`src/rtl/cam_capture_win.sv`:
```
// Camera pixel-capture stage: assembles sensor bus beats into pixels, skips start-up
// frames after configuration, crops to a window with sop/eop and checks frame geometry.
module cam_capture_win #(
    parameter int DIN_W       = 8,
    parameter int PIX_W       = 16,
    parameter int H_ACT       = 1280,
    parameter int V_ACT       = 720,
    parameter int SKIP_FRAMES = 10,
    parameter int H_START     = 0,
    parameter int H_END       = H_ACT - 1,
    parameter int V_START     = 0,
    parameter int V_END       = V_ACT - 1
) (
    input  logic             clk,
    input  logic             rst_n,
    input  logic             vsync,
    input  logic             href,
    input  logic [DIN_W-1:0] din,
    input  logic             cfg_done,
    output logic [PIX_W-1:0] pixel,
    output logic             vld,
    output logic             sop,
    output logic             eop,
    output logic             frame_err,
    output logic [15:0]      frame_cnt
);

    localparam int RATIO = PIX_W / DIN_W;
    localparam int XW    = $clog2(H_ACT + 1);
    localparam int YW    = $clog2(V_ACT + 1);
    localparam int SW    = $clog2(SKIP_FRAMES + 2);

    localparam logic [XW-1:0] X_MAX     = '1;
    localparam logic [YW-1:0] Y_MAX     = '1;
    localparam logic [XW-1:0] X_LINE    = XW'(H_ACT);
    localparam logic [YW-1:0] Y_FRAME   = YW'(V_ACT);
    localparam logic [SW-1:0] SKIP_LAST = SW'(SKIP_FRAMES);

    typedef enum logic [1:0] {IDLE, SKIP, ARM, CAP} state_t;

    state_t            state, state_nxt;
    logic [SW-1:0]     skip_cnt, skip_nxt;

    logic              vsync_r0, vsync_r1, href_r0, href_r1;
    logic [DIN_W-1:0]  din_r0;
    logic              fs, href_fall;

    logic              phase;
    logic [DIN_W-1:0]  hi_beat;
    logic              pix_done, odd_end;
    logic [PIX_W-1:0]  pix_word;

    logic [XW-1:0]     x;
    logic [YW-1:0]     y, y_line;
    logic              x_in, y_in, at_sop, at_eop;
    logic              err, eop_seen, err_pend;
    logic              line_bad, y_over, frame_bad;

    logic              asm_vld, asm_win, asm_sop, asm_eop;
    logic [PIX_W-1:0]  asm_pix;
    logic              emit;

    // NOTE: sequential state uses non-blocking assignments so every register
    // samples its inputs from the same edge, independent of statement order.
    always_ff @(posedge clk or negedge rst_n) begin
        if (!rst_n) begin
            vsync_r0 <= 1'b0;
            vsync_r1 <= 1'b0;
            href_r0  <= 1'b0;
            href_r1  <= 1'b0;
            din_r0   <= '0;
        end else begin
            vsync_r0 <= vsync;
            vsync_r1 <= vsync_r0;
            href_r0  <= href;
            href_r1  <= href_r0;
            din_r0   <= din;
        end
    end

    assign fs        = vsync_r0 & ~vsync_r1;
    assign href_fall = href_r1 & ~href_r0;

    generate
        if (RATIO == 2) begin : g_pair
            assign pix_done = href_r0 & phase;
            assign pix_word = {hi_beat, din_r0};
            assign odd_end  = phase;
        end else begin : g_single
            assign pix_done = href_r0;
            assign pix_word = din_r0;
            assign odd_end  = 1'b0;
        end
    endgenerate

    // x/y are the coordinates of the pixel completing this cycle.
    assign x_in   = (int'(x) >= H_START) && (int'(x) <= H_END);
    assign y_in   = (int'(y) >= V_START) && (int'(y) <= V_END);
    assign at_sop = (int'(x) == H_START) && (int'(y) == V_START);
    assign at_eop = (int'(x) == H_END) && (int'(y) == V_END);

    // Line end is folded into y before any same-cycle fs evaluates the frame.
    assign y_line    = (href_fall && y != Y_MAX) ? y + 1'b1 : y;
    assign line_bad  = href_fall & ((x != X_LINE) | odd_end);
    assign y_over    = int'(y_line) > V_ACT;
    assign frame_bad = err | line_bad | y_over | (y_line != Y_FRAME) | ~eop_seen;

    assign emit = asm_vld & asm_win & (state == CAP);

    always_ff @(posedge clk or negedge rst_n) begin
        if (!rst_n) begin
            phase   <= 1'b0;
            hi_beat <= '0;
            x       <= '0;
            y       <= '0;
        end else begin
            phase <= href_r0 ? ~phase : 1'b0;
            if (href_r0 && !phase)
                hi_beat <= din_r0;
            if (href_fall)
                x <= '0;
            else if (pix_done && x != X_MAX)
                x <= x + 1'b1;
            y <= fs ? '0 : y_line;
        end
    end

    always_ff @(posedge clk or negedge rst_n) begin
        if (!rst_n) begin
            err       <= 1'b0;
            eop_seen  <= 1'b0;
            err_pend  <= 1'b0;
            frame_err <= 1'b0;
        end else begin
            if (state != CAP || fs)
                err <= 1'b0;
            else if (line_bad || y_over)
                err <= 1'b1;
            if (fs)
                eop_seen <= 1'b0;
            else if (emit && asm_eop)
                eop_seen <= 1'b1;
            // An fs seen in ARM only opens capture; only CAP closes a frame.
            err_pend  <= (state == CAP) && cfg_done && fs && frame_bad;
            frame_err <= err_pend;
        end
    end

    always_ff @(posedge clk or negedge rst_n) begin
        if (!rst_n) begin
            asm_vld   <= 1'b0;
            asm_win   <= 1'b0;
            asm_sop   <= 1'b0;
            asm_eop   <= 1'b0;
            asm_pix   <= '0;
            vld       <= 1'b0;
            sop       <= 1'b0;
            eop       <= 1'b0;
            pixel     <= '0;
            frame_cnt <= '0;
        end else begin
            asm_vld <= pix_done;
            if (pix_done) begin
                asm_pix <= pix_word;
                asm_win <= x_in & y_in;
                asm_sop <= at_sop;
                asm_eop <= at_eop;
            end
            vld <= emit;
            sop <= emit & asm_sop;
            eop <= emit & asm_eop;
            if (emit)
                pixel <= asm_pix;
            if (emit && asm_eop)
                frame_cnt <= frame_cnt + 1'b1;
        end
    end

    always_ff @(posedge clk or negedge rst_n) begin
        if (!rst_n) begin
            state    <= IDLE;
            skip_cnt <= '0;
        end else begin
            state    <= state_nxt;
            skip_cnt <= skip_nxt;
        end
    end

    // NOTE: every output of this block gets a default first, so no path can
    // leave one unassigned and infer a latch.
    always_comb begin
        state_nxt = state;
        skip_nxt  = skip_cnt;
        if (!cfg_done) begin
            state_nxt = IDLE;
            skip_nxt  = '0;
        end else begin
            unique case (state)
                IDLE: begin
                    skip_nxt  = '0;
                    state_nxt = (SKIP_FRAMES == 0) ? ARM : SKIP;
                end
                SKIP: if (fs) begin
                    if (skip_cnt == SKIP_LAST)
                        state_nxt = ARM;
                    else
                        skip_nxt = skip_cnt + 1'b1;
                end
                ARM:  if (fs) state_nxt = CAP;
                CAP:  state_nxt = CAP;
                default: state_nxt = IDLE;
            endcase
        end
    end

endmodule

```
`config.mk`:
```
export PLATFORM = asap7
export DESIGN_NAME = cam_capture_win
export DESIGN_NICKNAME = d
export VERILOG_FILES = /design/src/rtl/cam_capture_win.sv
export SDC_FILE = /design/constraint.sdc
export NUM_CORES = 1
export LEC_CHECK = 0
export BUFFER_PORTS_ARGS = -buffer_cell BUFx2_ASAP7_75t_R
export CORE_AREA = 1 1 13.7 13.9
export CORNER = TC
export CTS_CLUSTER_SIZE = 12
export DETAILED_ROUTE_END_ITERATION = 10
export DIE_AREA = 0 0 14.7 14.9
export HOLD_SLACK_MARGIN = 10.0
export PLACE_DENSITY = 0.62
export SLEW_MARGIN = 10
export SYNTH_ARGS = -nofsm -noshare
export SYNTH_HDL_FRONTEND = slang
export SYNTH_SLANG_ARGS = --single-unit
```
`constraint.sdc`:
```
# times in ps, capacitances in fF
create_clock -name clk -period 450 [get_ports clk]
set_clock_uncertainty 15 [all_clocks]
set_input_delay 90 -clock clk [delete_from_list [all_inputs] [get_ports clk]]
set_output_delay 90 -clock clk [all_outputs]
set_load 2 [all_outputs]
```
==> flow_results.org, run 1 <==
** Logic synthesis
- For this run, the number of Yosys warnings is 1.
- For this run, the leading register cell type out of synthesis is DFFASRHQNx1.
- In this run, distinct cell masters in the synthesized netlist total 29.
- Area of the mapped netlist :: 71.14 µm²
- Share of synthesized cell area in and, or, nand and nor gates :: 19.96%
- After Yosys synthesis, full adders, half adders and majority gates account for 0% of the synthesized area.
- The synthesized netlist devotes 13.51% of its cell area to compound gates.
- Main combinational cell family by area after synthesis :: simple AND/OR/NAND/NOR gates
- In this run, synthesis produced a sequential element count of 107.
- Dividing the synthesized area by the synthesized cell count gives 0.1595 µm².
- Sequential fraction of the synthesis area :: 57.02%
- Cells after Synth :: 446
- Fraction of registers with async set or reset after synthesis :: 100.0%
- After Yosys synthesis, XOR and XNOR cells account for 3.874% of the synthesized area.

** Critical path
- Internal reg-to-reg setup slack :: 59 ps
- Nature of the critical path endpoint :: flip-flop
- Crit path max fanout :: 8
- CP required :: 497 ps
- Worst setup path startpoint :: y[0]
- STA classifies the critical path startpoint as a flip-flop.
- In this run the worst setup path terminates at err_pend.
- Data arrives at the worst endpoint at 438 ps.
- Worst flop-to-flop path startpoint :: y[0]
- CP Class :: reg -> reg
- For the worst flop-to-flop path, the logic depth is 6.
- Endpoint of the worst register-to-register path :: err_pend

** Timing
- Final clock period utilization by the worst path :: 86.90%
- Transition time at the pin with the least slew margin :: 165.9 ps
- Setup repair after global routing left no endpoint under its margin.
- After routing, the total negative slack on setup checks comes to 0 ps.
- Final hold violation count :: 0
- Relative slew margins :: 48.16%
- Timing would allow up to 2557 MHz.
- Final count of negative-setup-slack endpoints :: 0
- The routed design could run at a clock period as short as 391.0 ps.
- Pins Over Slew Limit :: 0

** CTS
- At the later pin of the worst-skew pair, clock insertion delay measures 66 ps.
- Post-CTS Setup Bufs :: 0
- Clock sinks :: 107
- TritonCTS built the clock tree.
- Clock-pin slew was measured on the worst setup and hold paths at 31 ps.
- Num CTS Buffers :: 9
- The number of hold buffers added after CTS was 11.
- The cell sitting at the root of the clock tree is a BUFx4.
- H-tree depth reported by CTS :: 3
- The clock passes through at most 2 buffers.
- Once the clock tree was built, the resizer swapped 0 gates to a different size.

** Global routing
- The via count of the first global-routing pass came to 4172.
- GRT Overall Usage :: 6.787%
- Global-route wire length before repair :: 1939 µm
- Largest net degree at the start of global routing :: 86
- Total grt overflow :: 0

** Run
- Max capacitance violation total :: 0

** Finish
- Layout cell share with drive strength beyond 1 :: 27.55%
- Final Util :: 52.40%
- For this run, the post-layout net count is 625.
- From synthesis to final layout, the design area changed by 18.12%.
- The repair_antennas step left the layout with diodes totalling 0.

** Floorplanning
- Initial core utilization :: 44.36%
- Row generation in the floorplan step produced 47 rows.
- The die is 14.70 µm wide.
- DIE AREA :: 219.0 µm²
- Placeable core area :: 160.4 µm²
- Die height :: 14.90 µm
- During I/O placement, the number of pins put on the boundary was 49.

** Detailed routing
- Count of TritonRoute iterations in the first routing pass :: 3
- The final route contains 4416 vias.
- For this run, design rule violations remaining after detail routing come to 0.
- Final antenna-violating net count :: 0
- Vias per cell :: 6.211
- DRT Wirelength :: 1147 µm
- After detailed routing, the average wire length per cell comes to 1.613 µm.
- The detailed router finished its first iteration with 133 violations.

** Power and ir drop
- IR analysis of the VDD net gives a maximum drop of 1838 µV.
- Combinational cells account for 11.7% of the total power.
- Internal :: 0.2961 mW
- Fraction of power spent switching nets :: 31.63%
- Sequential cells burn 52.4% of the power.
- The analysis attributes to net switching a power of 0.1370 mW.
- P_leak :: 58.57 nW
- PD cells :: 5155 nW/µm²
- Power after layout :: 0.4332 mW
- Clk network pwr share :: 35.8%

** Place
- Final estimated routing congestion in global placement :: 0.5313
- Input and output buffers added on the ports amount to 48.
- Dpl hpwl :: 824.4 µm

** Outcome
- The run finished with clean final reports.

** Worst hold path
- The worst hold path belongs to the class in -> reg.
- Counting instances, the worst hold path has a depth of 2.
[sequential cells by signal, summed over array words and instances (netlist names), 2 cells and up]
register	cells
asm_pix	16
din_r0	8
frame_cnt	16
hi_beat	8
pixel	16
skip_cnt	4
state	2
x	11
y	10
[Yosys cell counts (2+ instances only)]
library cell,number,share of area [%]
DFFASRHQNx1,107,57
INVx1,62,3.8
AND2x2,28,3.4
NAND2x1,28,3.4
AOI21x1,27,4.4
AND3x1,25,3.1
OA21x2,21,3.0
OR3x1,20,2.5
BUFx2,16,1.6
OR2x2,16,2.0
AO21x1,15,1.8
XNOR2x2,14,3.2
NOR2x1,12,1.5
OAI21x1,11,1.8
OR4x1,9,1.3
OR5x1,7,1.1
OA211x2,6,0.98
AND4x1,5,0.72
AND5x1,3,0.49
AO22x1,2,0.37
AO32x1,2,0.33
NOR3x1,2,0.45
XNOR2x1,2,0.49
[through the flow]
| stage | worst slack (ps) | instance area, µm² | hold WS [ps] | instances |
|---|---|---|---|---|
| 4_1_cts | 63.01 | 84.02 | 18.45 | 711 |
| 2_1_floorplan | 55.13 | 75.77 | 31.63 | 552 |
| 5_1_grt | 53.21 | 84.02 | 14.61 | 711 |
| 3_5_place_dp | 64.32 | 81.44 | 37.22 | 684 |
| 3_3_place_gp | 69.21 | 81.44 | 36.91 | 684 |
| 6_report | 58.95 | 84.02 | 20.40 | 711 |
[routing by layer]
layer	wire length, µm	track usage (%)
M5	39	2.716
M4	65	1.672
M2	460	15.36
M6	0	0
M3	582	13.58
M7	0	0
[power groups by stage]
stage                     Combinational [mW]  Sequential, mW  Clock [mW]
after CTS                             0.0509           0.227       0.159
after detailed placement              0.0491           0.234           0
final                                 0.0507           0.227       0.155
after global routing                  0.0546           0.229       0.167
after floorplan                       0.0385           0.231           0
after global placement                0.0488           0.233           0
[kinds of logic (layout without fill, tap and decap cells)]
family,count (synthesis),count (layout)
AND/OR/NAND/NOR,155,155
flip-flops,107,107
AO/OA/AOI/OAI,87,87
buffers and inverters,79,144
XOR/XNOR,17,17
other,1,107
[critical path, cell delays in order (launching register included)]
cell and delay (ps):
DFFASRHQNx1 84, OR4x1 69, OR4x1 66, OR4x1 50, OA21x2 22, OR5x1 51
OA21x2 28
[worst min path at each step]
stage / start / to
after floorplan: err_pend / frame_err
after global placement: err_pend / frame_err
after detailed placement: err_pend / frame_err
after CTS: din[2] / din_r0[2]
after global routing: din[6] / din_r0[6]
final: din[6] / din_r0[6]
[final cells by class]
type | instances | area [µm²]
Clock buffer | 13 | 1.545
Sequential cell | 107 | 40.56
Timing Repair Buffer | 66 | 4.986
Fill cell | 848 | 76.33
Tie cell | 107 | 4.680
Clock inverter | 3 | 0.2333
Inverter | 62 | 2.712
Multi-Input combinational cell | 259 | 26.56
Tap cell | 94 | 2.741
[cells in the final DEF (no fill, tap or decap), types with 2 or more instances in the layout]
master / instances
BUFx8: 2
NOR3x1: 2
AO32x1: 2
OR3x1: 20
BUFx2: 59
TIEHIx1: 107
XNOR2x2: 14
AND2x2: 28
INVx3: 2
OAI21x1: 11
BUFx3: 7
OA21x2: 21
AO21x1: 15
XNOR2x1: 2
DFFASRHQNx1: 107
AND4x1: 5
NOR2x1: 12
OR5x1: 7
NAND2x1: 28
AND3x1: 25
BUFx4: 9
OR2x2: 16
INVx1: 62
OA211x2: 6
AOI21x1: 27
AO22x1: 2
AND5x1: 3
OR4x1: 9
Power figures use the tool's default switching activity.
==> inputs of run 2 (changes only) <==
PLACE_DENSITY = 0.72   (was 0.62)
==> flow_results.org, run 2 (synthesis gave the netlist of run 1 again) <==
** Global routing
- The via count of the first global-routing pass was 4214.
- GRT Overall Usage :: 6.723%
- The first global-routing pass estimated 1939 µm of wire.
- Total grt overflow :: 0
- Entering global routing, the biggest net connects 61 pins.

** Floorplanning
- Die Span X :: 14.70 µm
- From bottom edge to top edge, the die measures 14.90 µm.
- Number of I/O pins :: 49
- In this run the core area contains 47 standard-cell rows.
- The initial utilization of the core area, before any placement, comes to 44.36%.
- After floorplanning, the core was sized to cover 160.4 µm².
- DIE AREA :: 219.0 µm²

** Finish
- The final layout contains 624 nets.
- From synthesis to final layout, the design area changed by 18.53%.
- Diodes inserted :: 0
- Most frequent cells in the layout :: DFFASRHQNx1, TIEHIx1, INVx1
- Registers with the most flip-flops :: asm_pix: 16 flops, frame_cnt: 16 flops, pixel: 16 flops
- Fill cells in the final layout number 823.
- Count of placed standard cells in the final layout, fillers left out :: 710
- Layout cell share with drive strength beyond 1 :: 27.44%

** Power and ir drop
- Power after layout :: 0.4423 mW
- Clk network pwr share :: 37.2%
- The analysis attributes to net switching a power of 0.1484 mW.
- Power spread over the standard cell area amounts to 5246 nW/µm².
- Internal :: 0.2938 mW
- Registers are responsible for 51.3% of the overall power.
- P_leak :: 58.82 nW
- Fraction of power spent switching nets :: 33.56%
- Across the VDD grid, the largest voltage drop is 1749 µV.
- Per report_power, the combinational group accounts for 11.5% of the total.

** Timing
- Transition time at the pin with the least slew margin :: 155.2 ps
- The final critical path takes up 87.75% of the cycle.
- Derived from the worst setup path, the maximum achievable clock frequency is 2532 MHz.
- Final hold violation count :: 0
- RSZ-0062 raised after global routing :: false
- Final count of negative-setup-slack endpoints :: 0
- Summed negative setup slack over all endpoints :: 0 ps
- The count of pins over their slew limit is 0.
- Relative slew margins :: 51.51%
- Final Critical Period :: 394.9 ps

** Critical path
- The critical path in this run is classified as reg -> reg.
- Crit path max fanout :: 8
- At the worst endpoint, the required time is 499 ps.
- The worst setup path is launched from a flip-flop.
- STA classifies the critical path endpoint as a flip-flop.
- Worst EP arrival :: 444 ps

** Detailed routing
- The detailed router put a total of 439 µm of wire on M2.
- Violation count after the first detailed-route iteration :: 100
- Residual DRC count :: 0
- In the detailed route, the total length drawn on M4 is 84 µm.
- Routed length per placed instance :: 1.620 µm
- Total number of vias :: 4458
- DRT Wirelength :: 1150 µm
- The first TritonRoute pass finished after 4 iterations.
- Detailed-routed wire length on M3 :: 589 µm
- Final antenna-violating net count :: 0
- After detailed routing, the number of vias per cell comes to 6.279.

** CTS
- Clock-pin slew was measured on the worst setup and hold paths at 32 ps.
- Clock tree synthesis found a total of 107 sinks.
- Post-CTS sizing :: 0
- TritonCTS clock tree :: done
- Worst-skew pair later-pin latency :: 69 ps
- In this run the deepest clock path goes through 2 buffers.
- Num CTS Buffers :: 9
- The clock tree synthesis step divided the H-tree into 3 levels.
- Root buffer cell :: BUFx4

** Outcome
- Result of the run :: complete, no violations

** Worst hold path
- The worst hold path belongs to the class in -> reg.

** Place
- Final estimated routing congestion in global placement :: 0.5478
- Input and output buffers added on the ports amount to 48.
- Counting tap cells, the placed design contains a total of 684 instances.
- Dpl hpwl :: 846.3 µm

** Run
- Max capacitance violation total :: 0
-- run 2: changes by cell type in the layout (fill, tap and decap cells not counted), moves of 2 or more --
cell   delta
BUFx2     -2
BUFx8     -2
INVx3     -2
INVx6     +3
-- run 2: what timing repair did --
action / CTS / global route
hold endpoints to repair: 10 / 0
hold buffers: 10 / 0
setup buffers: 0 / 0
-- run 2: final cells by class --
| type | count | area (µm²) | share of cell area (%) |
|---|---|---|---|
| multi-input cells | 259 | 26.56 | 31.51 |
| tie cells | 107 | 4.680 | 5.551 |
| well taps | 94 | 2.741 | 3.251 |
| clock inverters | 5 | 0.8165 | 0.9684 |
| repair buffers | 65 | 4.913 | 5.827 |
| inverters | 62 | 2.712 | 3.216 |
| flip-flops and latches | 107 | 40.56 | 48.11 |
| clock buffers | 11 | 1.327 | 1.574 |
-- run 2: critical path, cell delays in order, from the launching register on --
cell and delay [ps]:
DFFASRHQNx1 86, OR4x1 70, OR4x1 67, OR4x1 51, OA21x2 22, OR5x1 51
OA21x2 28
-- run 2: metal layers --
layer / GRT usage [%] / share of wire, % / up-vias
M1: - / - / 1689
M2: 15.06 / 38 / 2493
M3: 13.67 / 51 / 231
M4: 1.985 / 7.3 / 45
M5: 2.251 / 3.1 / 0
M6: 0 / 0 / 0
M7: 0 / 0 / -
-- run 2: power groups by stage --
stage,registers [mW],clock network (mW),logic [mW]
2_1_floorplan,0.231,0,0.0385
4_1_cts,0.227,0.168,0.0507
3_3_place_gp,0.233,0,0.0484
3_5_place_dp,0.234,0,0.0490
6_report,0.227,0.165,0.0509
5_1_grt,0.229,0.176,0.0543
-- run 2: stage by stage --
step                setup WS (ps)  utilization, %  cell area, µm²  hold WS [ps]
global route                50.17           52.58           84.32         13.25
finish                      55.12           52.58           84.32         18.92
detailed placement          61.58           50.79           81.44         35.42
CTS                         58.54           52.58           84.32         16.71
floorplan                   55.13               -           75.77         31.63
global placement            68.96           50.79           81.44         35.28
-- run 2: final timing paths --
kind / from / to / slack [ps] / depth (start not counted)
max: y[1] / err_pend / 55 / 6
min: href / href_r0 / 19 / 2
max reg2reg: y[1] / err_pend / 55 / 6
min reg2reg: err_pend / frame_err / 27 / 1
max in group asynchronous: rst_n / frame_cnt[14] / 276 / 2
min in group asynchronous: rst_n / href_r0 / 26 / 1
